--- src/rtl/shift_pkg.sv ---
// Shared definitions for the universal shift register: mode codes and counter sizing.
package shift_pkg;

  localparam int MODE_W = 3;

  typedef enum logic [MODE_W-1:0] {
    MODE_HOLD = 3'b000,
    MODE_SHL  = 3'b001,
    MODE_SHR  = 3'b010,
    MODE_LOAD = 3'b011,
    MODE_ROL  = 3'b100,
    MODE_ROR  = 3'b101
  } mode_e;

  // Counter must represent 0..width inclusive.
  function automatic int cnt_w(input int width);
    return $clog2(width + 1);
  endfunction

endpackage

--- src/rtl/shift_bitcnt.sv ---
// Saturating shift counter: clear to full, load to zero, increment up to WIDTH.
module shift_bitcnt import shift_pkg::*; #(
  parameter int WIDTH = 8,
  localparam int CNT_W = cnt_w(WIDTH)
) (
  input  logic             clk,
  input  logic             rst_n,
  input  logic             clr,
  input  logic             load,
  input  logic             inc,
  output logic [CNT_W-1:0] cnt,
  output logic             empty
);

  localparam logic [CNT_W-1:0] CNT_MAX = CNT_W'(WIDTH);

  logic [CNT_W-1:0] cnt_d, cnt_q;

  always_comb begin
    cnt_d = cnt_q;
    if (clr)                          cnt_d = CNT_MAX;
    else if (load)                    cnt_d = '0;
    else if (inc && cnt_q != CNT_MAX) cnt_d = cnt_q + 1'b1;
  end

  always_ff @(posedge clk or negedge rst_n) begin
    if (!rst_n) cnt_q <= CNT_MAX;
    else        cnt_q <= cnt_d;
  end

  assign cnt   = cnt_q;
  assign empty = (cnt_q == CNT_MAX);

endmodule

--- src/rtl/univ_shift_reg.sv ---
// Universal shift register (hold / shift left / shift right / load) with shift counter.
// Define USHIFT_ROTATE_EN to build rotate-left/right for modes 100/101.
module univ_shift_reg import shift_pkg::*; #(
  parameter int               WIDTH     = 8,
  parameter logic [WIDTH-1:0] RESET_VAL = '0,
  localparam int              CNT_W     = cnt_w(WIDTH)
) (
  input  logic              clk,
  input  logic              rst_n,
  input  logic              en,
  input  logic              clr,
  input  logic [MODE_W-1:0] mode,
  input  logic              sin_l,
  input  logic              sin_r,
  input  logic [WIDTH-1:0]  d,
  output logic [WIDTH-1:0]  q,
  output logic              sout_l,
  output logic              sout_r,
  output logic [CNT_W-1:0]  cnt,
  output logic              empty
);

  logic [WIDTH-1:0] q_d, q_q;
  logic             load, inc;
  mode_e            mode_s;

  assign mode_s = mode_e'(mode);

  // Data mux and counter strobes come from one decode so they always move together.
  always_comb begin
    q_d  = q_q;
    load = 1'b0;
    inc  = 1'b0;
    if (clr) begin
      q_d = '0;
    end else if (en) begin
      case (mode_s)
        MODE_SHL: begin
          q_d = {q_q[WIDTH-2:0], sin_l};
          inc = 1'b1;
        end
        MODE_SHR: begin
          q_d = {sin_r, q_q[WIDTH-1:1]};
          inc = 1'b1;
        end
        MODE_LOAD: begin
          q_d  = d;
          load = 1'b1;
        end
`ifdef USHIFT_ROTATE_EN
        MODE_ROL: begin
          q_d = {q_q[WIDTH-2:0], q_q[WIDTH-1]};
          inc = 1'b1;
        end
        MODE_ROR: begin
          q_d = {q_q[0], q_q[WIDTH-1:1]};
          inc = 1'b1;
        end
`endif
        default: ;
      endcase
    end
  end

  always_ff @(posedge clk or negedge rst_n) begin
    if (!rst_n) q_q <= RESET_VAL;
    else        q_q <= q_d;
  end

  shift_bitcnt #(.WIDTH(WIDTH)) u_bitcnt (
    .clk   (clk),
    .rst_n (rst_n),
    .clr   (clr),
    .load  (load),
    .inc   (inc),
    .cnt   (cnt),
    .empty (empty)
  );

  assign q      = q_q;
  assign sout_l = q_q[WIDTH-1];
  assign sout_r = q_q[0];

endmodule
--- config.mk ---
export PLATFORM = asap7
export DESIGN_NAME = univ_shift_reg
export DESIGN_NICKNAME = d
export VERILOG_FILES = /design/src/rtl/shift_pkg.sv /design/src/rtl/shift_bitcnt.sv /design/src/rtl/univ_shift_reg.sv
export SDC_FILE = /design/constraint.sdc
export NUM_CORES = 1
export LEC_CHECK = 0
export ABC_AREA = 1
export BUFFER_PORTS_ARGS = -buffer_cell BUFx2_ASAP7_75t_R
export CAP_MARGIN = 20
export CORE_UTILIZATION = 35
export CORNER = TC
export CTS_BUF_LIST = BUFx8_ASAP7_75t_R
export DETAILED_ROUTE_END_ITERATION = 12
export GPL_ROUTABILITY_DRIVEN = 0
export PLACE_DENSITY = 0.59
export SETUP_SLACK_MARGIN = 20.0
export SYNTH_ARGS = -nofsm -noshare
export SYNTH_HDL_FRONTEND = slang
export SYNTH_SLANG_ARGS = --single-unit
export TNS_END_PERCENT = 50
--- constraint.sdc ---
# times in ps, capacitances in fF
create_clock -name clk -period 260 [get_ports clk]
set_input_delay 39 -clock clk [delete_from_list [all_inputs] [get_ports clk]]
set_output_delay 39 -clock clk [all_outputs]
set_load 2 [all_outputs]
# After elaboration in Yosys (flattened, before gate mapping)

Index checks and enable logic that the tools add are counted.
W data, S select, Z words.

Register bits: 12
Latch bits: 0
RAM bits: 0
ROM bits: 0
Bits of input ports: 17
Output and inout port bits: 15
Memories kept: 0

Add/subtract/negate cells: 1
Multipliers: 0
Divide/modulo/power cells: 0
Order comparisons: 0
Equality and inequality tests: 5
Shift operators: 0
Mux-type cells: 12
Bitwise operators: 0
Reductions and logical operators: 6

Operators with widths:

| operator              | count |
|---|---|
| $pmux W8 S3           | 1 |
| $mux W8               | 2 |
| $mux W4               | 3 |
| $eq A3 B2 Y1 const B  | 2 |
| $mux W1               | 6 |
| $add A4 B1 Y4 const B | 1 |
| $eq A4 B4 Y1 const B  | 1 |
| $ne A4 B4 Y1 const B  | 1 |
| $reduce_bool A4 Y1    | 1 |
| $eq A3 B1 Y1 const B  | 1 |
| $reduce_bool A3 Y1    | 1 |
| $reduce_and A2 Y1     | 1 |
| $reduce_bool A2 Y1    | 1 |
| $reduce_or A2 Y1      | 1 |
| $logic_and A1 B1 Y1   | 1 |

# Longest topological paths before layout

Gate-level depths: netlist (run 1).

Depth after elaboration: 9
Depth in mapped cells: 7

# By module

A second synthesis (run 1) with hierarchy kept.

Cell total of the unflattened synthesis: 121
Area, all modules: 15.542 µm²

By module, submodules not included:

| module         | instances | cells each | area an instance (µm²) | seq. area each (µm²) |
|---|---|---|---|---|
| univ_shift_reg | 1         | 87         | 11.066                 | 3.033 |
| shift_bitcnt   | 1         | 34         | 4.476                  | 1.516 |

# Least setup slack after synthesis (run 1)

OpenSTA, ideal clock, no wires.

Path kind: register to register
Start: reg u_bitcnt.cnt_q[1], in the netlist u_bitcnt.cnt[1]
End: reg u_bitcnt.cnt_q[0], in the netlist u_bitcnt.cnt[0]
Library setup time: 20.0 ps
Data arrival time: 196.6 ps
Data required time: 240.0 ps
Setup slack: 43.4 ps
Stages on the path, launching flop included: 6
Period minus slack after synthesis: 216.6 ps
Path through: DFFASRHQNx1 -> AND2x2 -> NAND2x1 -> INVx1 -> OA21x2 -> NOR2x1

Longest elaborated chain between the ends: 3

RTL lines:

| item                         | line               | source |
|---|---|---|
| start: declaration           | shift_bitcnt.sv:17 | `logic [CNT_W-1:0] cnt_d, cnt_q;` |
| start signal: assignment     | shift_bitcnt.sv:28 | `else cnt_q <= cnt_d;` |
| $ne A4 B4 Y1                 | shift_bitcnt.sv:23 | `else if (inc && cnt_q != CNT_MAX) cnt_d = cnt_q + 1'b1;` |
| $logic_and A1 B1 Y1          | shift_bitcnt.sv:23 |  |
| $reduce_bool A3 Y1 (no line) | --                 |  |

No other way between the ends.
A chain may end at the register's enable or synchronous reset.

# Worst setup path after layout (run 1)

Start: reg u_bitcnt.cnt_q[2], in the netlist u_bitcnt.cnt[2]
End: out empty

Longest elaborated chain between the ends: 1

RTL lines:

| item             | line                 | source |
|---|---|---|
| $eq A4 B4 Y1     | shift_bitcnt.sv:32   | `assign empty = (cnt_q == CNT_MAX);` |
| end: declaration | univ_shift_reg.sv:20 | `output logic empty` |

No other way between the ends.

==> results.md, run 1 <==
* Status: finished clean
* Avg Inst Size Synth at approximately 0.13 sq um
* Final instance area at 20.2 sq um
* Synth unique cells at 21
* Worst Setup End Kind: output pin
* DR iter-0 viols at 7
* Synth area leader: DFFASRHQNx1
* Clk sinks at 12
* Period utilization at between 80% and 90%
* Slew @ Worst Pin at between 100 and 150 ps
* Die ar. at between 70 and 80 sq um
* Post-DP HPWL at about 250 microns
* Fillers at 247
* CP startpoint kind: flip-flop
* MaxCap Viol Count at 0
* Commonest register cell after synthesis: DFFASRHQNx1
* Largest net degree at the start of global routing at 16
* Final slew viol count at 0
* Post-DP Area at ~19 sq um
* FMAX at ~4300 MHz
* Minimum clock period at between 200 and 250 ps
* Vias at 1162
* Relative slew slack at between 60% and 70%
* ANT cells at 0
* Setup CP Type: reg -> out
* Synth warn at 1
* Unrepaired setup endpoints after global routing: false
* H-tree levels at 1
* Share of cells above drive strength 1 at about a third
* Cts bufs inserted at 3
* Drt wl/cell at ~1.4 microns
* WP data arrival at 194 ps
* Worst vdd ir at approximately 2400 uV
* Synth Register Bits at 12
* Number of port buffers at 31
* Sequential fraction of the synthesis area at a little under 30%
* Cell area after synthesis at 15.5 sq um
* Hold slack at about 0.68 ps
* Final wirelength at between 300 and 400 microns
* Leak at between 0.01 and 0.015 uW
* Max stage delay on crit path at ~60 ps
* Asr flop ratio synth at 100%
* Multi-input gate area in the final layout at approximately 9.4 sq um
* Number of global-route vias before repair at ~1200
* CTS tree: built
* Clock transition at the registers of the reported paths at 12 ps
* Final net count at roughly 190
* Cell repeated most along the worst path: INVx2
* Crit Path Max Fanout at 4
* Total grt overflow at 0
* Top cells by count, synth: NOR2x1 (21), OAI21x1 (15), INVx1 (14)
* Layout Area Growth over Synthesis at 30.1%
* Required @ worst endpoint at between 200 and 250 ps
* Setup TNS at 0 ps
* Top cell type's share of synthesized area at ~29%
* Die Wd at 8.66 microns
* Mapped Cells at ~120
* Cell Pwr Density at 8090 nW/um^2
* Critical path's slowest cell: DFFASRHQNx1
* Worst-path cell chain: INVx2 > NOR2x1 > NAND2x2 > INVx2 > BUFx2
* Boundary Pins at 32
* Initial Util at about 36%
* DRC viols at 0
* GRT Util Overall at under 10%
* Via-per-instance ratio at between 5 and 6
* Final ANT Viol Nets at 0
* Top post-synthesis cells by area: DFFASRHQNx1 (29%), NAND3x1 (12%), NOR2x1 (12%)
* Clk root buf: BUFx8
* CTS Buffer Depth at 2
* Top-count cell post-synth: NOR2x1
* # setup viols final at 0
* Core box area at roughly 43 sq um
* Die Y at 8.66 microns
* Insertion delay to the later sink of the worst-skew pair at 42 ps
* Seq. cell area at 4.55 sq um
* # hold bufs at CTS at 0
* Clock skew at between 0.9 and 1 ps
* Pre-antenna DRT Iters at 2
* First-pass GRT wire length at 513 microns
* HP Class: in -> async
* Final Hold Vio Count at 0
* Row cnt at 24
registers in the layout, summed over array words and instances (netlist names):
signal,cells
q,8
u_bitcnt.cnt,4
power by group:
part / switching (uW) / leakage (uW) / total (uW) / internal (uW)
clock: 18.3 / 0.000716 / 57.3 / 39.1
combinational: 38.9 / 0.0121 / 63.1 / 24.2
sequential: 2.51 / 0.00180 / 42.7 / 40.2
total: 59.7 / 0.0146 / 163 / 104
critical path, delay by kind of cell (launching register included):
kind,cells,cell delay [ps]
DFF,1,60
buffers and inverters,3,52
and+or+nand+nor,2,39
layout make-up:
cell class              count  share of cell area [%]
well taps                  48                    6.94
clock buffers               3                    2.60
tie cells                  12                    2.60
repair buffers             38                    14.2
inverters                  18                    4.34
multi-input cells          84                    46.7
flip-flops and latches     12                    22.5
per-stage QoR:
| stage | power, uW | util, % | worst slack [ps] | cells |
|---|---|---|---|---|
| after floorplan | 89.1 | - | 43.4 | 134 |
| after global placement | 103 | 45.0 | 28.5 | 208 |
| after detailed placement | 104 | 45.0 | 26.0 | 208 |
| after CTS | 165 | 47.3 | 25.5 | 215 |
| after global routing | 170 | 47.3 | 20.0 | 215 |
| final | 163 | 47.3 | 26.9 | 215 |
final timing paths:
path | slack, ps | cells after the start | start | endpoint
max reg2reg | 65 | 6 | u_bitcnt.cnt[1] | u_bitcnt.cnt[3]
min | 0.7 | 1 | rst_n | u_bitcnt.cnt[0]
min reg2reg | 73 | 2 | u_bitcnt.cnt[1] | u_bitcnt.cnt[1]
max | 27 | 5 | u_bitcnt.cnt[2] | empty
max in group asynchronous | 226 | 1 | rst_n | u_bitcnt.cnt[3]
min in group clk | 22 | 3 | clr | u_bitcnt.cnt[3]
layout by cell type (no fill, tap or decap), types with 2 or more instances in the layout:
cell and n:
AND3x1 8, INVx2 4, BUFx8 3, XOR2x2 2, NOR2x1 21, AOI21x1 7, BUFx3 7, NAND3x1 12
BUFx2 31, AO21x1 9, OAI21x1 15, NAND2x1 3, DFFASRHQNx1 12, INVx1 13, OA21x2 2, TIEHIx1 12
what timing repair did:
action | in CTS | in global routing
resized for setup | 2 | 0
setup buffers | 4 | 0
endpoints found under the setup margin | 1 | 0
endpoints found under the hold margin | 0 | 0
cells by family (layout without fill, tap and decap cells):
logic type             Yosys count  count (layout)  share of synthesized area [%]
AND/OR/NAND/NOR                 49              49                           35.4
flip-flops                      12              12                           29.3
other                            1              12                          0.282
AO/OA/AOI/OAI                   33              33                           22.9
XOR/XNOR                         2               2                           2.07
buffers and inverters           26              59                           9.96
per-layer routing:
| metal | up-vias | GRT usage, % | routed length [microns] |
|---|---|---|---|
| M1 | 472 | - | - |
| M4 | 20 | 2.12 | 23 |
| M7 | - | 0 | 0 |
| M2 | 611 | 10.3 | 111 |
| M5 | 0 | 2.45 | 22 |
| M6 | 0 | 0 | 0 |
| M3 | 59 | 11.0 | 154 |
(Power assumes the default switching activity.)
==> run 2: changes to the inputs <==
ABC_AREA = not set   (was 1)
PLACE_DENSITY = 0.61   (was 0.59)
==> results.md, run 2 <==
* CTS tree: built
* Top post-synthesis cells by area: DFFASRHQNx1 (37%), OAI22x1 (9.4%), AO21x1 (7.0%)
* Gate power share at 29.7% (-9.0 points)
* Fillers at 195 (-21%)
* Clock skew at 0.864 ps (-0.0739 ps)
* Cts repair resizes at 0 (-2)
* Busiest grt layer: M2
* Leak at 0.0119 uW (-19%)
* WP data arrival at 190 ps (-5 ps)
* Share of cells above drive strength 1 at 36.0% (+3.6 points)
* Required @ worst endpoint at 221 ps (about the same)
* Synth Register Bits at 12 (unchanged)
* # setup viols final at 0 (unchanged)
* Via-per-instance ratio at 5.51 (+2.0%)
* Total power at 147 uW (-10%)
* Largest net degree at the start of global routing at 16 (unchanged)
* Worst vdd ir at 5150 uV (+120%)
* Unrepaired setup endpoints after global routing: false
* Layout Area Growth over Synthesis at 33.5%
* Int Power at 100 uW (-3.2%)
* Insertion delay to the later sink of the worst-skew pair at 42 ps (about the same)
* Max reg flops at 8 (unchanged)
* Synth unique cells at 22 (+4.8%)
* H-tree levels at 1 (unchanged)
* Final net count at 158 (-15%)
* DR WL M4 at 24 microns (+4.3%)
* Pre-antenna DRT Iters at 2 (unchanged)
* Synth area leader: DFFASRHQNx1
* Setup TNS at 0 ps (unchanged)
* Period utilization at 87.9% (-1.7 points)
* Psw at 46.3 uW (-22%)
* Final core occ at 49.8% (+2.5 points)
* Total grt overflow at 0 (unchanged)
* Worst Setup End Kind: output pin
* M2 usage at 10.9% (+0.57 points)
* Minimum clock period at 229 ps (-4.55 ps)
* R2R Setup Slk at 45 ps (-19 ps)
* Worst Reg-to-Reg Cells at 4 (-2)
* Cell area after synthesis at 12.5 sq um (-20%)
* Die ar. at 63.4 sq um (-15%)
* Vias at 998 (-14%)
* FMAX at 4370 MHz (+2.0%)
* Sequential fraction of the synthesis area at 36.5% (+7.2 points)
* GR Util M4 at 2.60% (+0.47 points)
* Number of port buffers at 31 (unchanged)
* Top-count cell post-synth: INVx1
* Post-DP HPWL at 203 microns (-18%)
* GRT M3 Usage at 9.51% (-1.5 points)
* ANT cells at 0 (unchanged)
* HP Class: in -> async
* First-pass GRT wire length at 405 microns (-21%)
* # hold bufs at CTS at 0 (unchanged)
* DR iter-0 viols at 23 (+16)
* Mapped Cells at 97 (-21%)
* Setup CP Type: reg -> out
* Cts bufs inserted at 3 (unchanged)
* Clk root buf: BUFx8
* Source of the worst register-to-register timing path: u_bitcnt.cnt[1]
* Slew @ Worst Pin at 70.1 ps (-34.3 ps)
* R2R Path End: u_bitcnt.cnt[3]
* Number of global-route vias before repair at 976 (-20%)
* Most frequent cells in the layout: BUFx2 (31), INVx1 (16), DFFASRHQNx1 (12), TIEHIx1 (12), AO21x1 (10)
* Core box area at 33.4 sq um (-22%)
* Final wirelength at 248 microns (-20%)
* Drt wl/cell at 1.37 microns (-5.0%)
* Top cells by count, synth: INVx1 (16), DFFASRHQNx1 (12), AO21x1 (10)
* Final ANT Viol Nets at 0 (unchanged)
* Final slew viol count at 0 (unchanged)
* Relative slew slack at 78.1% (+11 points)
* Avg Inst Size Synth at 0.128 sq um (+1.8%)
* Crit Path Max Fanout at 5 (+1)
* Clock share of power at 39.2% (+4.1 points)
* Commonest register cell after synthesis: DFFASRHQNx1
* Final Hold Vio Count at 2 (+2)
* Cell Pwr Density at 8820 nW/um^2 (+9.0%)
* Post-CTS Setup Bufs at 0 (-4)
* Switch share at 31.6% (-4.9 points)
* Part of the power in registers at 31.1% (+4.9 points)
* GRT Util Overall at 5.17% (-0.16 points)
* Synth warn at 1 (unchanged)
* Die Y at 7.96 microns (-8.0%)
* MaxCap Viol Count at 0 (unchanged)
* Failing checks: hold timing
* Commonest non-fill, non-tap cell in the layout: BUFx2
* Clk sinks at 12 (unchanged)
* Row cnt at 21 (-13%)
* Status: complete, but fails checks
* Asr flop ratio synth at 100% (unchanged)
* WL M2 at 94 microns (-15%)
* Hold slack at -0.0816 ps (-0.762 ps)
* Initial Util at 37.3% (+0.97 points)
* M3 wire len at 110 microns (-29%)
* Top cell type's share of synthesized area at 36.5% (+7.2 points)
* Die Wd at 7.96 microns (-8.0%)
* CP startpoint kind: flip-flop
* Clock transition at the registers of the reported paths at 12 ps (about the same)
* DRC viols at 0 (unchanged)
* Boundary Pins at 32 (unchanged)
* CTS Buffer Depth at 2 (unchanged)
==> run 2: power by group through the flow <==
stage / clock network (uW) / logic, uW / registers (uW)
floorplan: 0 / 31.9 / 45.8
global placement: 0 / 43.6 / 46.5
detailed placement: 0 / 43.7 / 46.4
CTS: 57.9 / 43.9 / 45.7
global route: 59.5 / 45.8 / 45.9
finish: 57.4 / 43.5 / 45.6
==> run 2: cell families (layout without fill, tap and decap cells) <==
logic type	after synthesis	count (layout)	share of synthesized area [%]
AND/OR/NAND/NOR	36	36	27.3
AO/OA/AOI/OAI	23	23	22.0
buffers and inverters	23	54	11.0
flip-flops	12	12	36.5
XOR/XNOR	2	2	2.81
other	1	12	0.351
==> run 2: layout make-up <==
| type | count | area [sq um] | area share [%] |
|---|---|---|---|
| sequential | 12 | 4.55 | 27.4 |
| multi-input combinational | 61 | 6.49 | 39.0 |
| tie | 12 | 0.525 | 3.16 |
| tap | 42 | 1.22 | 7.37 |
| timing repair buffer | 35 | 2.61 | 15.7 |
| inverter | 16 | 0.700 | 4.21 |
| clock buffer | 3 | 0.525 | 3.16 |
==> run 2: worst max-delay path by stage <==
stage                         start               to  slack, ps  depth (start not counted)
CTS                 u_bitcnt.cnt[0]            empty         31                          3
detailed placement          mode[1]  u_bitcnt.cnt[2]         39                          5
global placement            mode[1]  u_bitcnt.cnt[2]         41                          5
floorplan           u_bitcnt.cnt[0]  u_bitcnt.cnt[3]         48                          4
global route        u_bitcnt.cnt[0]            empty         25                          3
finish              u_bitcnt.cnt[0]            empty         31                          3
==> run 2: stage by stage <==
stage,hold WS [ps],setup slack [ps],std cells,instance area [sq um]
finish,-0.0816,31.4,181,16.6
global route,1.11,24.8,181,16.6
CTS,0.834,30.8,181,16.6
detailed placement,45.7,38.5,178,16.1
global placement,45.4,41.3,178,16.1
floorplan,12.3,47.8,108,12.9
==> run 2: layer usage <==
metal,up-vias,share of wire (%)
M1,397,-
M2,523,38
M3,56,44
M4,22,9.7
M5,0,7.3
M6,0,0
M7,-,0
==> run 2: critical path, cell delays in order (launching register included) <==
cell	delay, ps
DFFASRHQNx1	59
BUFx3	26
AND4x1	36
BUFx2	25
==> run 3: changes to the inputs <==
ABC_AREA = 1   (was not set)
PLACE_DENSITY = 0.59   (was 0.61)
SETUP_SLACK_MARGIN = not set   (was 20.0)
==> results.md, run 3 (synthesis results as in run 1) <==
* Leak at 0.0147 uW (+24%)
* Setup TNS at 0 ps (unchanged)
* Placed cells at 208 (+17%)
* M3 wire len at 156 microns (+42%)
* Clk root buf: BUFx8
* Worst Reg-to-Reg Cells at 5 (+1)
* MaxCap Viol Count at 0 (unchanged)
* Setup WS pre-CTS at 26.0 ps (-12.5 ps)
* Final net count at 186 (+18%)
* Share of cells above drive strength 1 at 31.7% (-4.2 points)
* ANT cells at 0 (unchanged)
* Pre-antenna DRT Iters at 3 (+1)
* # hold bufs at CTS at 0 (unchanged)
* First-pass GRT wire length at 511 microns (+26%)
* Worst vdd ir at 2370 uV (-54%)
* Clock skew at 0.916 ps (+0.0521 ps)
* Row cnt at 24 (+14%)
* Via-per-instance ratio at 5.46 (-1.1%)
* Total grt overflow at 0 (unchanged)
* Initial Util at 36.3% (-0.97 points)
* R2R Setup Slk at 62 ps (+16 ps)
* Cell Pwr Density at 8020 nW/um^2 (-9.0%)
* DR WL M4 at 23 microns (-4.2%)
* Final non-filler cell total at 215 (+19%)
* Final slew viol count at 0 (unchanged)
* Insertion delay to the later sink of the worst-skew pair at 42 ps (about the same)
* Minimum clock period at 249 ps (+20.9 ps)
* Vias at 1173 (+18%)
* Setup CP Type: reg -> out
* Die Y at 8.66 microns (+8.7%)
* Die Wd at 8.66 microns (+8.7%)
* HP Class: in -> async
* CP Capture Point: empty
* Die ar. at 74.9 sq um (+18%)
* Final Hold Vio Count at 0 (-2)
* GRT Util Overall at 5.31% (+0.14 points)
* Max reg flops at 8 (unchanged)
* DRC viols at 0 (unchanged)
* Source of the worst register-to-register timing path: u_bitcnt.cnt[3]
* CTS Buffer Depth at 2 (unchanged)
* Unrepaired setup endpoints after global routing: false
* Post-DP HPWL at 248 microns (+22%)
* Status: finished clean
* Required @ worst endpoint at 221 ps (about the same)
* Period utilization at 95.9% (+8.0 points)
* Number of port buffers at 31 (unchanged)
* FMAX at 4010 MHz (-8.4%)
* CTS tree: built
* Final WS setup at 10.5 ps (-20.9 ps)
* R2R Path End: u_bitcnt.cnt[0]
* Layout Area Growth over Synthesis at 30.0%
* Final wirelength at 313 microns (+26%)
* WP data arrival at 210 ps (+21 ps)
* CP startpoint kind: flip-flop
* Worst Setup End Kind: output pin
* Clk sinks at 12 (unchanged)
* Drt wl/cell at 1.46 microns (+6.3%)
* Slew @ Worst Pin at 105 ps (+34.9 ps)
* DR iter-0 viols at 6 (-74%)
* Boundary Pins at 32 (unchanged)
* Relative slew slack at 67.2% (-11 points)
* Commonest non-fill, non-tap cell in the layout: BUFx2
* Core box area at 42.7 sq um (+28%)
* Fillers at 250 (+28%)
* Total power at 162 uW (+10%)
* Number of global-route vias before repair at 1212 (+24%)
* WL M2 at 111 microns (+18%)
* Crit Path Max Fanout at 4 (-1)
* Clock transition at the registers of the reported paths at 12 ps (about the same)
* Crit. Startpoint: u_bitcnt.cnt[3]
* Cts bufs inserted at 3 (unchanged)
* # setup viols final at 0 (unchanged)
* Largest net degree at the start of global routing at 16 (unchanged)
* H-tree levels at 1 (unchanged)
* Most frequent cells in the layout: BUFx2 (31), NOR2x1 (21), OAI21x1 (15)
* Final ANT Viol Nets at 0 (unchanged)
[run 3: changes by cell type in the layout (fill, tap and decap cells not counted), sizes merged, moves of 3 or more]
cell	before	now
NOR2	1	22
NAND3	0	12
OAI21	4	15
AND4	8	0
OAI22	8	0
AOI21	0	7
OR2	7	0
NAND2	10	4
AND3	3	8
BUF	38	41
[run 3: report_power, final]
group | switching [uW] | internal, uW
combinational | 37.9 | 23.2
sequential | 3.15 | 40.2
clock | 18.3 | 39.1
total | 59.3 | 102
[run 3: how the worst min path moves through the flow]
stage,end,cells past startpoint,slack (ps)
3_5_place_dp,q[6],1,46
2_1_floorplan,u_bitcnt.cnt[3],0,12
5_1_grt,q[6],1,1
4_1_cts,q[6],1,1
6_report,u_bitcnt.cnt[1],1,0.9
3_3_place_gp,u_bitcnt.cnt[1],1,46
[run 3: per-layer routing]
metal	vias to the layer above	GRT usage, %	part of all wire, %
M1	472	-	-
M2	623	10.3	35
M3	58	10.9	50
M4	20	2.12	7.3
M5	0	2.45	6.7
M6	0	0	0
M7	-	0	0
[run 3: final cells by class]
| type | count | area, sq um | share of cell area [%] |
|---|---|---|---|
| clock buffers | 3 | 0.525 | 2.60 |
| multi-input cells | 84 | 9.43 | 46.8 |
| repair buffers | 38 | 2.87 | 14.2 |
| inverters | 18 | 0.860 | 4.27 |
| tie cells | 12 | 0.525 | 2.60 |
| flip-flops and latches | 12 | 4.55 | 22.6 |
| well taps | 48 | 1.40 | 6.94 |
[run 3: per-stage QoR]
step                util (%)  area [sq um]  hold WS (ps)
detailed placement      45.0          19.2          46.5
floorplan                  -          16.0          12.3
CTS                     46.8          20.0          1.08
global route            47.2          20.2          1.21
finish                  47.2          20.2         0.873
global placement        45.0          19.2          46.0
[run 3: what timing repair did]
item / 4_1_cts / 5_1_grt
gates resized for setup: 1 / 0
endpoints found under the setup margin: 1 / 1
setup buffers: 2 / 2
[run 3: critical path: stages, from the launching register on]
cell	delay (ps)
DFFASRHQNx1	72
NOR2x1	27
NAND2x2	23
INVx1	19
BUFx2	26
